File: src/rtl/cpu_types_pkg.sv
// rtl/cpu_types_pkg.sv - shared fetch types and redirect target computation
package cpu_types_pkg;

  typedef logic [31:0] word_t;

  typedef enum logic [1:0] {
    PC_SEQ = 2'd0,
    PC_JR  = 2'd1,
    PC_J   = 2'd2,
    PC_BR  = 2'd3
  } pc_src_t;

  typedef struct packed {
    word_t pc;
    word_t instr;
  } fetch_entry_t;

  localparam word_t PC_STEP = 32'd4;

  // Branch offset is in words, so it is sign-extended and shifted by two.
  function automatic word_t redirect_target(
    input pc_src_t     src,
    input word_t       br_pc,
    input logic [15:0] imm,
    input word_t       jr_addr,
    input logic [3:0]  j_pc_hi,
    input logic [25:0] j_addr
  );
    word_t tgt;
    case (src)
      PC_JR:   tgt = jr_addr;
      PC_J:    tgt = {j_pc_hi, j_addr, 2'b00};
      PC_BR:   tgt = br_pc + {{14{imm[15]}}, imm, 2'b00};
      default: tgt = br_pc;
    endcase
    return tgt;
  endfunction

endpackage

File: src/rtl/fetch_queue_if.sv
// rtl/fetch_queue_if.sv - imem request and decode-side queue handshake bundle
interface fetch_queue_if #(
  parameter int DEPTH = 4,
  parameter int CNT_W = $clog2(DEPTH + 1)
);
  import cpu_types_pkg::*;

  logic             imemREN;
  word_t            imemaddr;
  logic             ihit;
  word_t            imemload;
  logic             out_valid;
  logic             out_ready;
  word_t            out_instr;
  word_t            out_pc;
  word_t            out_npc;
  logic [CNT_W-1:0] count;

  modport master (
    output imemREN, imemaddr, out_valid, out_instr, out_pc, out_npc, count,
    input  ihit, imemload, out_ready
  );

  modport slave (
    input  imemREN, imemaddr, out_valid, out_instr, out_pc, out_npc, count,
    output ihit, imemload, out_ready
  );

endinterface

File: src/rtl/fetch_queue_fifo.sv
// rtl/fetch_queue_fifo.sv - fetch_fifo: DEPTH-entry {pc, instr} buffer with flush
module fetch_fifo
  import cpu_types_pkg::*;
#(
  parameter int DEPTH = 4,
  parameter int CNT_W = $clog2(DEPTH + 1)
) (
  input  logic             clk_i,
  input  logic             rst_ni,
  input  logic             push_i,
  input  fetch_entry_t     push_data_i,
  input  logic             pop_i,
  input  logic             flush_i,
  output fetch_entry_t     head_o,
  output logic [CNT_W-1:0] count_o,
  output logic             empty_o,
  output logic             full_o
);

  localparam int PTR_W = $clog2(DEPTH);

  fetch_entry_t     mem_q [DEPTH];
  logic [PTR_W-1:0] wr_ptr_q, wr_ptr_d;
  logic [PTR_W-1:0] rd_ptr_q, rd_ptr_d;
  logic [CNT_W-1:0] count_q, count_d;
  logic             do_push, do_pop;

  assign empty_o = (count_q == '0);
  assign full_o  = (count_q == CNT_W'(DEPTH));
  assign count_o = count_q;
  assign head_o  = mem_q[rd_ptr_q];

  // A pop frees the slot this cycle, so a push into a full queue is legal then.
  assign do_pop  = pop_i & ~empty_o & ~flush_i;
  assign do_push = push_i & ~flush_i & (~full_o | do_pop);

  always_comb begin
    wr_ptr_d = wr_ptr_q;
    rd_ptr_d = rd_ptr_q;
    count_d  = count_q;
    if (flush_i) begin
      wr_ptr_d = '0;
      rd_ptr_d = '0;
      count_d  = '0;
    end else begin
      if (do_push) wr_ptr_d = wr_ptr_q + PTR_W'(1);
      if (do_pop)  rd_ptr_d = rd_ptr_q + PTR_W'(1);
      if (do_push & ~do_pop)      count_d = count_q + CNT_W'(1);
      else if (do_pop & ~do_push) count_d = count_q - CNT_W'(1);
    end
  end

  always_ff @(posedge clk_i or negedge rst_ni) begin
    if (!rst_ni) begin
      wr_ptr_q <= '0;
      rd_ptr_q <= '0;
      count_q  <= '0;
    end else begin
      wr_ptr_q <= wr_ptr_d;
      rd_ptr_q <= rd_ptr_d;
      count_q  <= count_d;
    end
  end

  always_ff @(posedge clk_i) begin
    if (do_push) mem_q[wr_ptr_q] <= push_data_i;
  end

endmodule

File: src/rtl/fetch_queue.sv
// rtl/fetch_queue.sv - sequential imem fetch into a flushable queue; FETCH_PERF_EN adds perf counters
module fetch_queue
  import cpu_types_pkg::*;
#(
  parameter word_t PC_INIT = 32'h0,
  parameter int    DEPTH   = 4,
  parameter int    CNT_W   = $clog2(DEPTH + 1)
) (
  input  logic        CLK,
  input  logic        nRST,
  fetch_queue_if.master bus,
  input  logic        halt,
  input  logic        redir,
  input  logic [1:0]  redir_src,
  input  word_t       brPC,
  input  logic [15:0] imm,
  input  word_t       jraddr,
  input  word_t       jPC,
  input  logic [25:0] jaddr
`ifdef FETCH_PERF_EN
  ,
  output word_t       stall_cycles,
  output word_t       flush_count,
  output word_t       fetched_count
`endif
);

  word_t            pc_q, pc_d;
  logic             halted_q, halted_d;
  logic             redir_eff, ren, push, pop;
  logic             fifo_empty, fifo_full;
  logic [CNT_W-1:0] fifo_count;
  fetch_entry_t     head;
  word_t            target;
  logic             unused_jpc;

  assign unused_jpc = ^jPC[27:0];

  assign redir_eff = redir & (pc_src_t'(redir_src) != PC_SEQ);
  assign target    = redirect_target(pc_src_t'(redir_src), brPC, imm, jraddr, jPC[31:28], jaddr);

  // Request is held off while in reset so imem never sees a stray read.
  assign ren  = nRST & ~halted_q & ~redir_eff & ~fifo_full;
  assign push = ren & bus.ihit;
  assign pop  = ~fifo_empty & bus.out_ready;

  assign bus.imemREN   = ren;
  assign bus.imemaddr  = pc_q;
  assign bus.out_valid = ~fifo_empty;
  assign bus.out_instr = head.instr;
  assign bus.out_pc    = head.pc;
  assign bus.out_npc   = head.pc + PC_STEP;
  assign bus.count     = fifo_count;

  always_comb begin
    pc_d     = pc_q;
    halted_d = halted_q | halt;
    if (redir_eff)  pc_d = target;
    else if (push)  pc_d = pc_q + PC_STEP;
  end

  always_ff @(posedge CLK or negedge nRST) begin
    if (!nRST) begin
      pc_q     <= PC_INIT;
      halted_q <= 1'b0;
    end else begin
      pc_q     <= pc_d;
      halted_q <= halted_d;
    end
  end

  fetch_fifo #(
    .DEPTH (DEPTH),
    .CNT_W (CNT_W)
  ) u_fifo (
    .clk_i       (CLK),
    .rst_ni      (nRST),
    .push_i      (push),
    .push_data_i ('{pc: pc_q, instr: bus.imemload}),
    .pop_i       (pop),
    .flush_i     (redir_eff),
    .head_o      (head),
    .count_o     (fifo_count),
    .empty_o     (fifo_empty),
    .full_o      (fifo_full)
  );

`ifdef FETCH_PERF_EN
  word_t stall_q, stall_d;
  word_t flush_q, flush_d;
  word_t fetched_q, fetched_d;

  always_comb begin
    stall_d   = stall_q;
    flush_d   = flush_q;
    fetched_d = fetched_q;
    if (ren & ~bus.ihit & (stall_q != '1))  stall_d   = stall_q + 32'd1;
    if (redir_eff & (flush_q != '1))        flush_d   = flush_q + 32'd1;
    if (push & (fetched_q != '1))           fetched_d = fetched_q + 32'd1;
  end

  always_ff @(posedge CLK or negedge nRST) begin
    if (!nRST) begin
      stall_q   <= '0;
      flush_q   <= '0;
      fetched_q <= '0;
    end else begin
      stall_q   <= stall_d;
      flush_q   <= flush_d;
      fetched_q <= fetched_d;
    end
  end

  assign stall_cycles  = stall_q;
  assign flush_count   = flush_q;
  assign fetched_count = fetched_q;
`endif

endmodule

File: src/flat_wrapper.sv
// flat-port wrapper written by rule: the top's interface ports become plain ports
module fetch_queue_flat import cpu_types_pkg::*;
#(
  parameter word_t PC_INIT = 32'h0,
  parameter int    DEPTH   = 4,
  parameter int    CNT_W   = $clog2(DEPTH + 1)
)
  (CLK, nRST, halt, redir, redir_src, brPC, imm, jraddr, jPC, jaddr, bus_imemREN, bus_imemaddr, bus_out_valid, bus_out_instr, bus_out_pc, bus_out_npc, bus_count, bus_ihit, bus_imemload, bus_out_ready);
  fetch_queue_if #(.DEPTH(DEPTH), .CNT_W(CNT_W)) bus_i ();
  input  logic CLK;
  input  logic nRST;
  input  logic halt;
  input  logic redir;
  input  logic [1:0] redir_src;
  input  word_t brPC;
  input  logic [15:0] imm;
  input  word_t jraddr;
  input  word_t jPC;
  input  logic [25:0] jaddr;
  output wire logic [$bits(bus_i.imemREN)-1:0] bus_imemREN;
  output wire logic [$bits(bus_i.imemaddr)-1:0] bus_imemaddr;
  output wire logic [$bits(bus_i.out_valid)-1:0] bus_out_valid;
  output wire logic [$bits(bus_i.out_instr)-1:0] bus_out_instr;
  output wire logic [$bits(bus_i.out_pc)-1:0] bus_out_pc;
  output wire logic [$bits(bus_i.out_npc)-1:0] bus_out_npc;
  output wire logic [$bits(bus_i.count)-1:0] bus_count;
  input wire logic [$bits(bus_i.ihit)-1:0] bus_ihit;
  input wire logic [$bits(bus_i.imemload)-1:0] bus_imemload;
  input wire logic [$bits(bus_i.out_ready)-1:0] bus_out_ready;
  assign bus_imemREN = bus_i.imemREN;
  assign bus_imemaddr = bus_i.imemaddr;
  assign bus_out_valid = bus_i.out_valid;
  assign bus_out_instr = bus_i.out_instr;
  assign bus_out_pc = bus_i.out_pc;
  assign bus_out_npc = bus_i.out_npc;
  assign bus_count = bus_i.count;
  assign bus_i.ihit = bus_ihit;
  assign bus_i.imemload = bus_imemload;
  assign bus_i.out_ready = bus_out_ready;
  fetch_queue #(.PC_INIT(PC_INIT), .DEPTH(DEPTH), .CNT_W(CNT_W)) u_core (.CLK(CLK), .nRST(nRST), .bus(bus_i), .halt(halt), .redir(redir), .redir_src(redir_src), .brPC(brPC), .imm(imm), .jraddr(jraddr), .jPC(jPC), .jaddr(jaddr));
endmodule
File: config.mk
export PLATFORM = ihp-sg13g2
export DESIGN_NAME = fetch_queue_flat
export DESIGN_NICKNAME = d
export VERILOG_FILES = /design/src/rtl/cpu_types_pkg.sv /design/src/rtl/fetch_queue_if.sv /design/src/rtl/fetch_queue_fifo.sv /design/src/rtl/fetch_queue.sv /design/src/flat_wrapper.sv
export SDC_FILE = /design/constraint.sdc
export NUM_CORES = 1
export LEC_CHECK = 0
export BUFFER_PORTS_ARGS = -buffer_cell sg13g2_buf_2
export CORE_MARGIN = 17
export CORE_UTILIZATION = 40
export CTS_CLUSTER_SIZE = 5
export DETAILED_ROUTE_END_ITERATION = 7
export GPL_TIMING_DRIVEN = 0
export PLACE_DENSITY = 0.63
export SLEW_MARGIN = 20
export SYNTH_ARGS = -nofsm -noshare
export SYNTH_HDL_FRONTEND = slang
export SYNTH_HIERARCHICAL = 1
export SYNTH_SLANG_ARGS = --single-unit
File: constraint.sdc
create_clock -name CLK -period 3.8 [get_ports CLK]
set_input_delay 0.38 -clock CLK [delete_from_list [all_inputs] [get_ports CLK]]
set_output_delay 0.38 -clock CLK [all_outputs]
set_load 0.05 [all_outputs]
==> results of run 1 <==
-- timing repair --
| item | in CTS | in global routing |
|---|---|---|
| pin swaps | 3 | 3 |
| resized for setup | 16 | 12 |
| endpoints found under the setup margin | 18 | 46 |
| cloned | 0 | 0 |
| setup buffers | 6 | 5 |
-- flip-flops by register name, indices dropped and copies added, names as in the netlist --
register / flops
u_core/u_fifo/count_o: 3
u_core/u_fifo/mem_q: 256
u_core/u_fifo/rd_ptr_q: 2
u_core/halted_q: 1
u_core/bus.imemaddr: 32
u_core/u_fifo/wr_ptr_q: 2
-- layer usage --
layer	wire length, microns	global-route usage, %
Metal2	34800	22.3
Metal3	32500	16.1
Metal4	1290	0
Metal5	0	0
-- cells by family after synthesis --
| group | Yosys count | synth area share [%] |
|---|---|---|
| buffers and inverters | 143 | 5.97 |
| AO/OA/AOI/OAI | 185 | 6.28 |
| multiplexers | 335 | 24.9 |
| XOR/XNOR | 75 | 3.69 |
| AND/OR/NAND/NOR | 320 | 9.99 |
| other | 1 | 0.0246 |
| flip-flops | 296 | 49.1 |
-- final timing paths --
kind | endpoint | slack (ns) | depth (start not counted)
max | bus_out_npc[24] | 0.23 | 19
min | u_core/halted_q$_DFF_PN0_ | 0.15 | 2
max reg2reg | u_core/u_fifo/mem_q[0][25]$_DFFE_PP_ | 0.79 | 16
min reg2reg | u_core/bus.imemaddr[7]$_DFFE_PN0P_ | 0.30 | 2
max in group asynchronous | u_core/bus.imemaddr[22]$_DFFE_PN0P_ | 2.74 | 4
min in group asynchronous | u_core/bus.imemaddr[9]$_DFFE_PN0P_ | 0.45 | 2
-- critical path, cell delays in order (launching register included) --
cell	delay (ns)
dfrbpq_1	0.18
buf_4	0.12
buf_8	0.11
buf_4	0.13
buf_8	0.12
mux4_1	0.20
and4_2	0.24
and3_2	0.17
and4_2	0.21
nand3_1	0.09
buf_4	0.11
nor2_2	0.11
nand2_2	0.12
nor2_2	0.15
buf_2	0.12
and2_1	0.08
buf_2	0.11
nand4_1	0.15
xnor2_1	0.15
buf_8	0.12
-- synth_stat cells, types with 2 or more instances --
library cell / instances / area, sq um
dfrbpq_1: 296 / 14500
mux2_1: 265 / 4810
o21ai_1: 72 / 653
nand2_1: 70 / 508
mux4_1: 64 / 2440
nor2_1: 60 / 435
a21oi_1: 57 / 517
xnor2_1: 51 / 740
inv_1: 42 / 229
buf_1: 40 / 290
nand3_1: 28 / 254
nand4_1: 27 / 294
buf_8: 26 / 613
a22oi_1: 25 / 271
xor2_1: 24 / 348
nor3_1: 23 / 209
a21o_1: 21 / 267
nand2b_1: 20 / 181
buf_2: 16 / 145
nor2b_1: 14 / 127
and2_1: 12 / 109
nand3b_1: 10 / 127
a221oi_1: 9 / 131
buf_4: 9 / 131
nor4_1: 9 / 98.0
or2_1: 9 / 81.6
and4_1: 8 / 116
and3_1: 7 / 88.9
buf_16: 7 / 318
mux2_2: 6 / 120
or2_2: 5 / 54.4
or3_1: 5 / 63.5
nor2_2: 3 / 32.7
nor4_2: 3 / 65.3
nor3_2: 2 / 32.7
or4_1: 2 / 29.0
-- cell type report --
class / instances / area, sq um
Clock buffer: 82 / 3680
Buffer: 97 / 1500
Timing Repair Buffer: 374 / 3300
Sequential cell: 296 / 14500
Fill cell: 3891 / 34400
Clock inverter: 1 / 5.44
Inverter: 45 / 265
Tie cell: 256 / 1860
Multi-Input combinational cell: 915 / 13300
-- where the power goes --
| group | switching (mW) | internal [mW] |
|---|---|---|
| Sequential | 0.0517 | 4.30 |
| Clock | 1.18 | 3.09 |
| Combinational | 0.464 | 0.255 |
==> run metrics, run 1 <==
Clock transition at path regs=0.02 ns; Worst setup EP type=output pin; Yosys reg bits=296; Worst Path Required=3.42 ns; setup TNS=0 ns; CTS tree=done; Cells after DPL=1973; endpoints failing setup=0; routed length per instance=33.2 microns; die height=306 microns; Leak=2450 nW; most frequent cells in the layout=dfrbpq_1, buf_2, mux2_1, tiehi, buf_1; pins over their fanout limit=1; Worst Hold Class=input port to flip-flop; share of layout cells above drive strength 1=21.8%; Die W=306 microns; CP startpoint kind=flip-flop; fin cells=2066; PortBufs=269; fmax=280 MHz; Yosys warnings=5; top_reg_cell synth=dfrbpq_1; Vias=12324; outcome=finished with violations; CTS Buffer Depth=3; die area=0.0935 sq mm; most common cell after layout, fill and taps aside=dfrbpq_1; final instance area=0.0384 sq mm; gr usage total=9.45%; CP max FO=8; Initial Utilization=40.6%; final core utilization=52.7%; crit path DAT=3.19 ns; final worst slack=0.230 ns; Post-CTS Hold Buffers=0; failing checks=max-fanout violations; relative slew slack=79.4%; Mean Syn Cell Area=21.8 sq um; Sink Count=296; core box area=0.0728 sq mm; Cell Area, Placed=0.0345 sq mm; final wirelength=68600 microns; Ports=311; Critical R2R Launch=u_core/u_fifo/count_o[0]$_DFFE_PN0P_; num tapcells=0; Via density=5.97; synthesized instance count=1355; Clk Tree Root Cell=buf_8; post-detail-place hpwl=54000 microns; Final Hold Violating Endpoints=0; Place WS=-0.808 ns; PwrDens=243 mW/mm^2; Worst Tran Pin Value=0.516 ns; number of remaining DRC errors=0; first-pass GRT wire length=101000 microns; clock latency on the worst-skew pair=0.40 ns; fin nets=2240; cts bufs inserted=77; antenna diode count=0; initial DRC count=563; post-synth cell types=44; initial antenna violation count=0; global placement routability congestion=0.595; CP Class=flip-flop to output pin; Synth Cell Area=0.0295 sq mm; Final min period=3.57 ns; # rows=71; smallest hold slack=0.154 ns; fin crit share=93.9%; hold_sp=halt; GRT overflow=0; CTS H-Tree Depth=4; IR drop worst, VDD=0.00478 V; drt pass-1 iters=4; max capacitance violation total=0; crit path from=u_core/u_fifo/rd_ptr_q[0]$_DFFE_PN0P_; area delta synth->final=30.0%; Routed Antenna Nets=0; Clock Skew=0.00945 ns; Tot Pwr=9.34 mW; number of global-route vias before repair=13332; final-report max-slew violation count=0; largest net degree at the start of global routing=17; Seq/Total Area, Yosys=49.1%
No activity file was read; power rests on OpenSTA's default activity.
==> run 2, diff against run 1 <==
--- a/config.mk
+++ b/config.mk
@@ -6,13 +6,16 @@
 export NUM_CORES = 1
 export LEC_CHECK = 0
 export BUFFER_PORTS_ARGS = -buffer_cell sg13g2_buf_2
+export CELL_PAD_IN_SITES_DETAIL_PLACEMENT = 0
+export CELL_PAD_IN_SITES_GLOBAL_PLACEMENT = 2
 export CORE_MARGIN = 17
 export CORE_UTILIZATION = 40
 export CTS_CLUSTER_SIZE = 5
 export DETAILED_ROUTE_END_ITERATION = 7
+export GPL_ROUTABILITY_DRIVEN = 0
 export GPL_TIMING_DRIVEN = 0
-export PLACE_DENSITY = 0.63
-export SLEW_MARGIN = 20
+export PLACE_DENSITY = 0.84
+export SLEW_MARGIN = 5
 export SYNTH_ARGS = -nofsm -noshare
 export SYNTH_HDL_FRONTEND = slang
 export SYNTH_HIERARCHICAL = 1
==> run metrics, run 2 (synthesis results as in run 1) <==
initial antenna violation count=0 (unchanged); most frequent cells in the layout=dfrbpq_1, buf_2, mux2_1, tiehi, buf_1 (unchanged); post-detail-place hpwl=55700 microns (was 54000 microns); Leak=2440 nW (was 2450 nW); filler cell count=3944 (was 3891); crit path max-delay cell type=and4_2 (unchanged); max capacitance violation total=0 (unchanged); P_sw=1.72 mW (was 1.69 mW); Int Power=7.64 mW (about the same); Final min period=3.50 ns (was 3.57 ns); Post-CTS Hold Buffers=0 (unchanged); Worst Tran Pin Value=0.501 ns (was 0.516 ns); Die W=306 microns (unchanged); initial DRC count=524 (was 563); core box area=0.0728 sq mm (unchanged); die area=0.0935 sq mm (unchanged); CP Class=flip-flop to output pin (unchanged); Comb power frac=7.7% (about the same); Seq pwr share=46.5% (was 46.6%); CP max FO=8 (unchanged); Vias=12284 (was 12324); cts bufs inserted=77 (unchanged); PortBufs=269 (unchanged); area delta synth->final=29.9% (was 30.0%); fin crit share=92.1% (was 93.9%); clock share of power=45.8% (was 45.7%); relative slew slack=80.0% (was 79.4%); worst path cell trace=buf_2 -> buf_8 -> buf_4 -> buf_8 -> mux4_1 -> and4_2 -> and3_2 -> and4_2 -> nand3_1 -> nor2_2 -> nand2_2 -> nor2_2 -> buf_1 -> and2_1 -> buf_2 -> nand4_1 -> xnor2_1 -> buf_4 (was buf_4 -> buf_8 -> buf_4 -> buf_8 -> mux4_1 -> and4_2 -> and3_2 -> and4_2 -> nand3_1 -> buf_4 -> nor2_2 -> nand2_2 -> nor2_2 -> buf_2 -> and2_1 -> buf_2 -> nand4_1 -> xnor2_1 -> buf_8); pins over their fanout limit=1 (unchanged); outcome=finished with violations (unchanged); RSZ-0062 raised after global routing=false; first-pass GRT wire length=105000 microns (was 101000 microns); number of remaining DRC errors=0 (unchanged); antenna diode count=0 (unchanged); largest net degree at the start of global routing=17 (unchanged); Ports=311 (unchanged); crit path DAT=3.12 ns (was 3.19 ns); Clk Tree Root Cell=buf_8 (unchanged); num tapcells=0 (unchanged); final core utilization=52.7% (about the same); endpoints failing setup=0 (unchanged); final wirelength=70700 microns (was 68600 microns); Place WS=-0.637 ns (was -0.808 ns); Final Hold Violating Endpoints=0 (unchanged); failing checks=max-fanout violations (unchanged); FF/Latch Area=0.0145 sq mm (unchanged); max reg flops=256 (unchanged); IR drop worst, VDD=0.00511 V (was 0.00478 V); Worst Path Required=3.42 ns (about the same); most common cell after layout, fill and taps aside=dfrbpq_1 (unchanged); Sink Count=296 (unchanged); GRT overflow=0 (unchanged); Clock transition at path regs=0.02 ns (about the same); fmax=286 MHz (was 280 MHz); fin nets=2240 (unchanged); Via density=5.95 (was 5.97); Net Sw Frac=18.4% (was 18.1%); final-report max-slew violation count=0 (unchanged); drt pass-1 iters=4 (unchanged); CTS Buffer Depth=3 (unchanged); final worst slack=0.300 ns (was 0.230 ns); Clock Skew=0.00559 ns (was 0.00945 ns); flop2flop setup slack=0.68 ns (was 0.79 ns); # rows=71 (unchanged); CTS tree=done (unchanged); setup TNS=0 ns (unchanged); number of global-route vias before repair=13411 (was 13332); Routed Antenna Nets=0 (unchanged); CTS H-Tree Depth=4 (unchanged); Initial Utilization=40.6% (unchanged); routed length per instance=34.2 microns (was 33.2 microns); PwrDens=244 mW/mm^2 (was 243 mW/mm^2); Top reg by flops=u_core/u_fifo/mem_q (unchanged); slowest stage delay, CP=0.24 ns (about the same); Worst setup EP type=output pin (unchanged); Multi-input gate area=0.0133 sq mm (about the same); clock latency on the worst-skew pair=0.39 ns (was 0.40 ns); Worst Hold Class=input port to flip-flop (unchanged); share of layout cells above drive strength 1=21.6% (was 21.8%); CP startpoint kind=flip-flop (unchanged); gr usage total=9.81% (was 9.45%); die height=306 microns (unchanged)
==> run 2: cell types whose count changed in the layout (fill, tap and decap cells not counted) <==
cell	before	now
buf_4	13	12
buf_1	134	137
nand2_2	2	1
nand2_1	68	69
buf_2	286	284
==> run 2: critical path: cells and delay by family (launching register included) <==
family,cells,cell delay (ns)
multiplexers,1,0.19
AND/OR/NAND/NOR,9,1.39
flip-flops,1,0.17
XOR/XNOR,1,0.11
buffers and inverters,7,0.86
==> run 2: worst paths after layout <==
path                                                  startpoint                                    to  cells after the start
setup reg to reg            u_core/u_fifo/count_o[1]$_DFFE_PN0P_  u_core/u_fifo/mem_q[1][38]$_DFFE_PP_                     17
min in group asynchronous                                   nRST   u_core/bus.imemaddr[15]$_DFFE_PN0P_                      2
setup / recovery           u_core/u_fifo/rd_ptr_q[0]$_DFFE_PN0P_                       bus_out_npc[24]                     18
max in group asynchronous                                   nRST   u_core/bus.imemaddr[31]$_DFFE_PN0P_                      4
hold reg to reg                        u_core/halted_q$_DFF_PN0_             u_core/halted_q$_DFF_PN0_                      1
hold / removal                                              halt             u_core/halted_q$_DFF_PN0_                      2
==> run 2: power groups by stage <==
| stage | Sequential (mW) | Combinational [mW] | Clock [mW] |
|---|---|---|---|
| finish | 4.36 | 0.724 | 4.29 |
| global route | 4.37 | 0.785 | 4.45 |
| CTS | 4.36 | 0.721 | 4.31 |
| detailed placement | 4.39 | 0.718 | 0 |
| global placement | 4.41 | 0.656 | 0 |
| floorplan | 4.45 | 0.366 | 0 |
==> run 2: per-layer routing <==
metal | wire length (microns) | vias up | GRT usage [%]
Metal5 | 0 | - | 0
Metal4 | 1230 | 0 | 0.150
Metal3 | 33100 | 157 | 16.6
Metal2 | 36400 | 5740 | 23.1
Metal1 | - | 6387 | -
==> run 2: what timing repair did <==
action                                  in CTS  in global routing
setup buffers                                6                  5
endpoints found under the setup margin      20                 11
gates resized for setup                     17                  8
pin swaps                                    3                  4
==> run 2: through the flow <==
| stage | instance area (sq um) | total power, mW | cells | hold slack, ns |
|---|---|---|---|---|
| 3_5_place_dp | 34500 | 5.11 | 1973 | 0.298 |
| 6_report | 38400 | 9.37 | 2066 | 0.152 |
| 2_1_floorplan | 31400 | 4.82 | 1610 | 0.285 |
| 5_1_grt | 38400 | 9.60 | 2066 | 0.116 |
| 4_1_cts | 38300 | 9.39 | 2061 | 0.117 |
| 3_3_place_gp | 33800 | 5.07 | 1879 | 0.298 |
==> run 2: cell type report <==
type	count	share of cell area, %
buffer	97	3.90
sequential	296	37.8
timing repair buffer	374	8.60
multi-input combinational	915	34.6
tie	256	4.84
inverter	45	0.690
clock inverter	1	0.0142
clock buffer	82	9.58
==> run 3, diff against run 2 <==
--- a/config.mk
+++ b/config.mk
@@ -10,12 +10,14 @@
 export CELL_PAD_IN_SITES_GLOBAL_PLACEMENT = 2
 export CORE_MARGIN = 17
 export CORE_UTILIZATION = 40
+export CTS_BUF_LIST = sg13g2_buf_16
 export CTS_CLUSTER_SIZE = 5
 export DETAILED_ROUTE_END_ITERATION = 7
 export GPL_ROUTABILITY_DRIVEN = 0
 export GPL_TIMING_DRIVEN = 0
 export PLACE_DENSITY = 0.84
-export SLEW_MARGIN = 5
+export REMOVE_ABC_BUFFERS = 1
+export SLEW_MARGIN = 20
 export SYNTH_ARGS = -nofsm -noshare
 export SYNTH_HDL_FRONTEND = slang
 export SYNTH_HIERARCHICAL = 1
==> run metrics, run 3 (synthesis results as in run 1) <==
outcome=finished with violations (unchanged); failing checks=max-fanout violations (unchanged); crit path DAT=3.72 ns (was 3.12 ns); fmax=282 MHz (was 286 MHz); gr usage total=9.41% (was 9.81%); max capacitance violation total=0 (unchanged); slowest stage delay, CP=0.18 ns (was 0.24 ns); number of remaining DRC errors=0 (unchanged); max reg flops=256 (unchanged); crit path max-delay cell type=a21o_1 (was and4_2); core box area=0.0728 sq mm (unchanged); share of layout cells above drive strength 1=21.6% (about the same); Die W=306 microns (unchanged); initial DRC count=559 (was 524); post-detail-place hpwl=54000 microns (was 55700 microns); most frequent cells in the layout=buf_2, dfrbpq_1, mux2_1, tiehi, buf_1 (was dfrbpq_1, buf_2, mux2_1, tiehi, buf_1); Worst Hold Class=input port to flip-flop (unchanged); GRT overflow=0 (unchanged); area delta synth->final=26.6% (was 29.9%); CP Class=input port to flip-flop (was flip-flop to output pin); first-pass GRT wire length=101000 microns (was 105000 microns); # rows=71 (unchanged); Comb power frac=7.5% (was 7.7%); Int Power=7.63 mW (was 7.64 mW); pins over their fanout limit=1 (unchanged); die area=0.0935 sq mm (unchanged); Vias=12082 (was 12284); Place WS=-1.71 ns (was -0.637 ns); Ports=311 (unchanged); Sink Count=296 (unchanged); clock share of power=45.8% (about the same); final instance area=0.0374 sq mm (was 0.0384 sq mm); relative slew slack=82.3% (was 80.0%); Initial Utilization=40.6% (unchanged); Net Sw Frac=18.1% (was 18.4%); CTS tree=done (unchanged); final worst slack=0.259 ns (was 0.300 ns); num tapcells=0 (unchanged); Worst setup EP type=flip-flop (was output pin); CTS Buffer Depth=3 (unchanged); DRT Metal2 WL=34800 microns (was 36400 microns); PortBufs=282 (was 269); final-report max-slew violation count=0 (unchanged); filler cell count=3983 (was 3944); Leak=2470 nW (was 2440 nW); CP max FO=8 (unchanged); most common cell after layout, fill and taps aside=buf_2 (was dfrbpq_1); largest net degree at the start of global routing=17 (unchanged); antenna diode count=0 (unchanged); clock latency on the worst-skew pair=0.31 ns (was 0.39 ns); P_sw=1.69 mW (was 1.72 mW); routed length per instance=33.8 microns (was 34.2 microns); Clock Skew=0.00670 ns (was 0.00559 ns); CTS H-Tree Depth=4 (unchanged); cell mode on critical path=buf_4; Final Hold Violating Endpoints=0 (unchanged); fin nets=2196 (was 2240); WL Metal4=1010 microns (was 1230 microns); Metal3 wire len=32500 microns (was 33100 microns); IR drop worst, VDD=0.00654 V (was 0.00511 V); final wirelength=68300 microns (was 70700 microns); drt pass-1 iters=4 (unchanged); Clock transition at path regs=0.02 ns (about the same); Worst Path Required=3.98 ns (was 3.42 ns); initial antenna violation count=1 (was 0); endpoints failing setup=0 (unchanged); fin crit share=93.2% (was 92.1%); Worst Tran Pin Value=0.444 ns (was 0.501 ns); CP startpoint kind=input port (was flip-flop); number of global-route vias before repair=13096 (was 13411); Seq pwr share=46.7% (was 46.5%); Clk Tree Root Cell=buf_16 (was buf_8); Cell Area, Placed=0.0335 sq mm (was 0.0345 sq mm); Via density=5.98 (was 5.95); Tot Pwr=9.32 mW (was 9.37 mW); Routed Antenna Nets=0 (unchanged); Final min period=3.54 ns (was 3.50 ns); Top reg by flops=u_core/u_fifo/mem_q (unchanged); cts bufs inserted=77 (unchanged); PwrDens=249 mW/mm^2 (was 244 mW/mm^2); die height=306 microns (unchanged)
## run 3: changes by cell type in the layout (fill, tap and decap cells not counted), sizes merged
| cell | previous run | this run |
|---|---|---|
| inv | 46 | 47 |
| buf | 553 | 508 |
## run 3: path summary, 6_finish.rpt
| path | from | to | slack [ns] | cells after the start |
|---|---|---|---|---|
| max | redir_src[0] | u_core/u_fifo/mem_q[0][55]$_DFFE_PP_ | 0.26 | 28 |
| min | halt | u_core/halted_q$_DFF_PN0_ | 0.24 | 2 |
| min in group asynchronous | nRST | u_core/bus.imemaddr[9]$_DFFE_PN0P_ | 0.48 | 2 |
| min reg2reg | u_core/bus.imemaddr[14]$_DFFE_PN0P_ | u_core/u_fifo/mem_q[0][46]$_DFFE_PP_ | 0.31 | 1 |
| max reg2reg | u_core/u_fifo/count_o[1]$_DFFE_PN0P_ | u_core/u_fifo/mem_q[0][55]$_DFFE_PP_ | 1.31 | 17 |
| max in group asynchronous | nRST | u_core/bus.imemaddr[4]$_DFFE_PN0P_ | 2.73 | 4 |
## run 3: layout make-up
cell class	count	area, sq um	area share [%]
Sequential cell	296	14500	38.8
Clock inverter	2	16.3	0.0437
Multi-Input combinational cell	915	13300	35.5
Timing Repair Buffer	427	3800	10.2
Clock buffer	81	3670	9.82
Inverter	45	265	0.708
Tie cell	256	1860	4.97
## run 3: routing by layer
layer	part of all wire, %	track usage (%)	vias up
Metal2	51	21.6	5635
Metal1	-	-	6306
Metal4	1.5	0.173	3
Metal5	0.028	0	-
Metal3	48	16.3	138
## run 3: worst max-delay path: cells and delay by family
family	cells	cell delay, ns
and+or+nand+nor	6	0.57
AOI/OAI and AO/OA	1	0.18
buffers and inverters	20	2.41
muxes	1	0.18
## run 3: timing repair
item                                    CTS  global route
endpoints found under the setup margin  293           237
pin swaps                                 1             1
hold buffers                              0             0
resized for setup                        38            25
setup buffers                             3             1
## run 3: per-stage QoR
stage | setup TNS [ns] | utilization (%) | instances | hold slack, ns
2_1_floorplan | -336.78 | - | 1512 | 0.285
3_3_place_gp | -922.82 | 44.6 | 1794 | 0.297
3_5_place_dp | -329.43 | 46.0 | 1937 | 0.305
4_1_cts | 0 | 51.2 | 2021 | 0.205
5_1_grt | -0.000192 | 51.4 | 2022 | 0.208
6_report | 0 | 51.4 | 2022 | 0.241
## run 3: power groups by stage
stage	clock, mW	combinational (mW)	sequential [mW]
5_1_grt	4.44	0.762	4.36
3_3_place_gp	0	0.625	4.41
4_1_cts	4.30	0.702	4.36
2_1_floorplan	0	0.330	4.46
6_report	4.27	0.702	4.35
3_5_place_dp	0	0.699	4.39
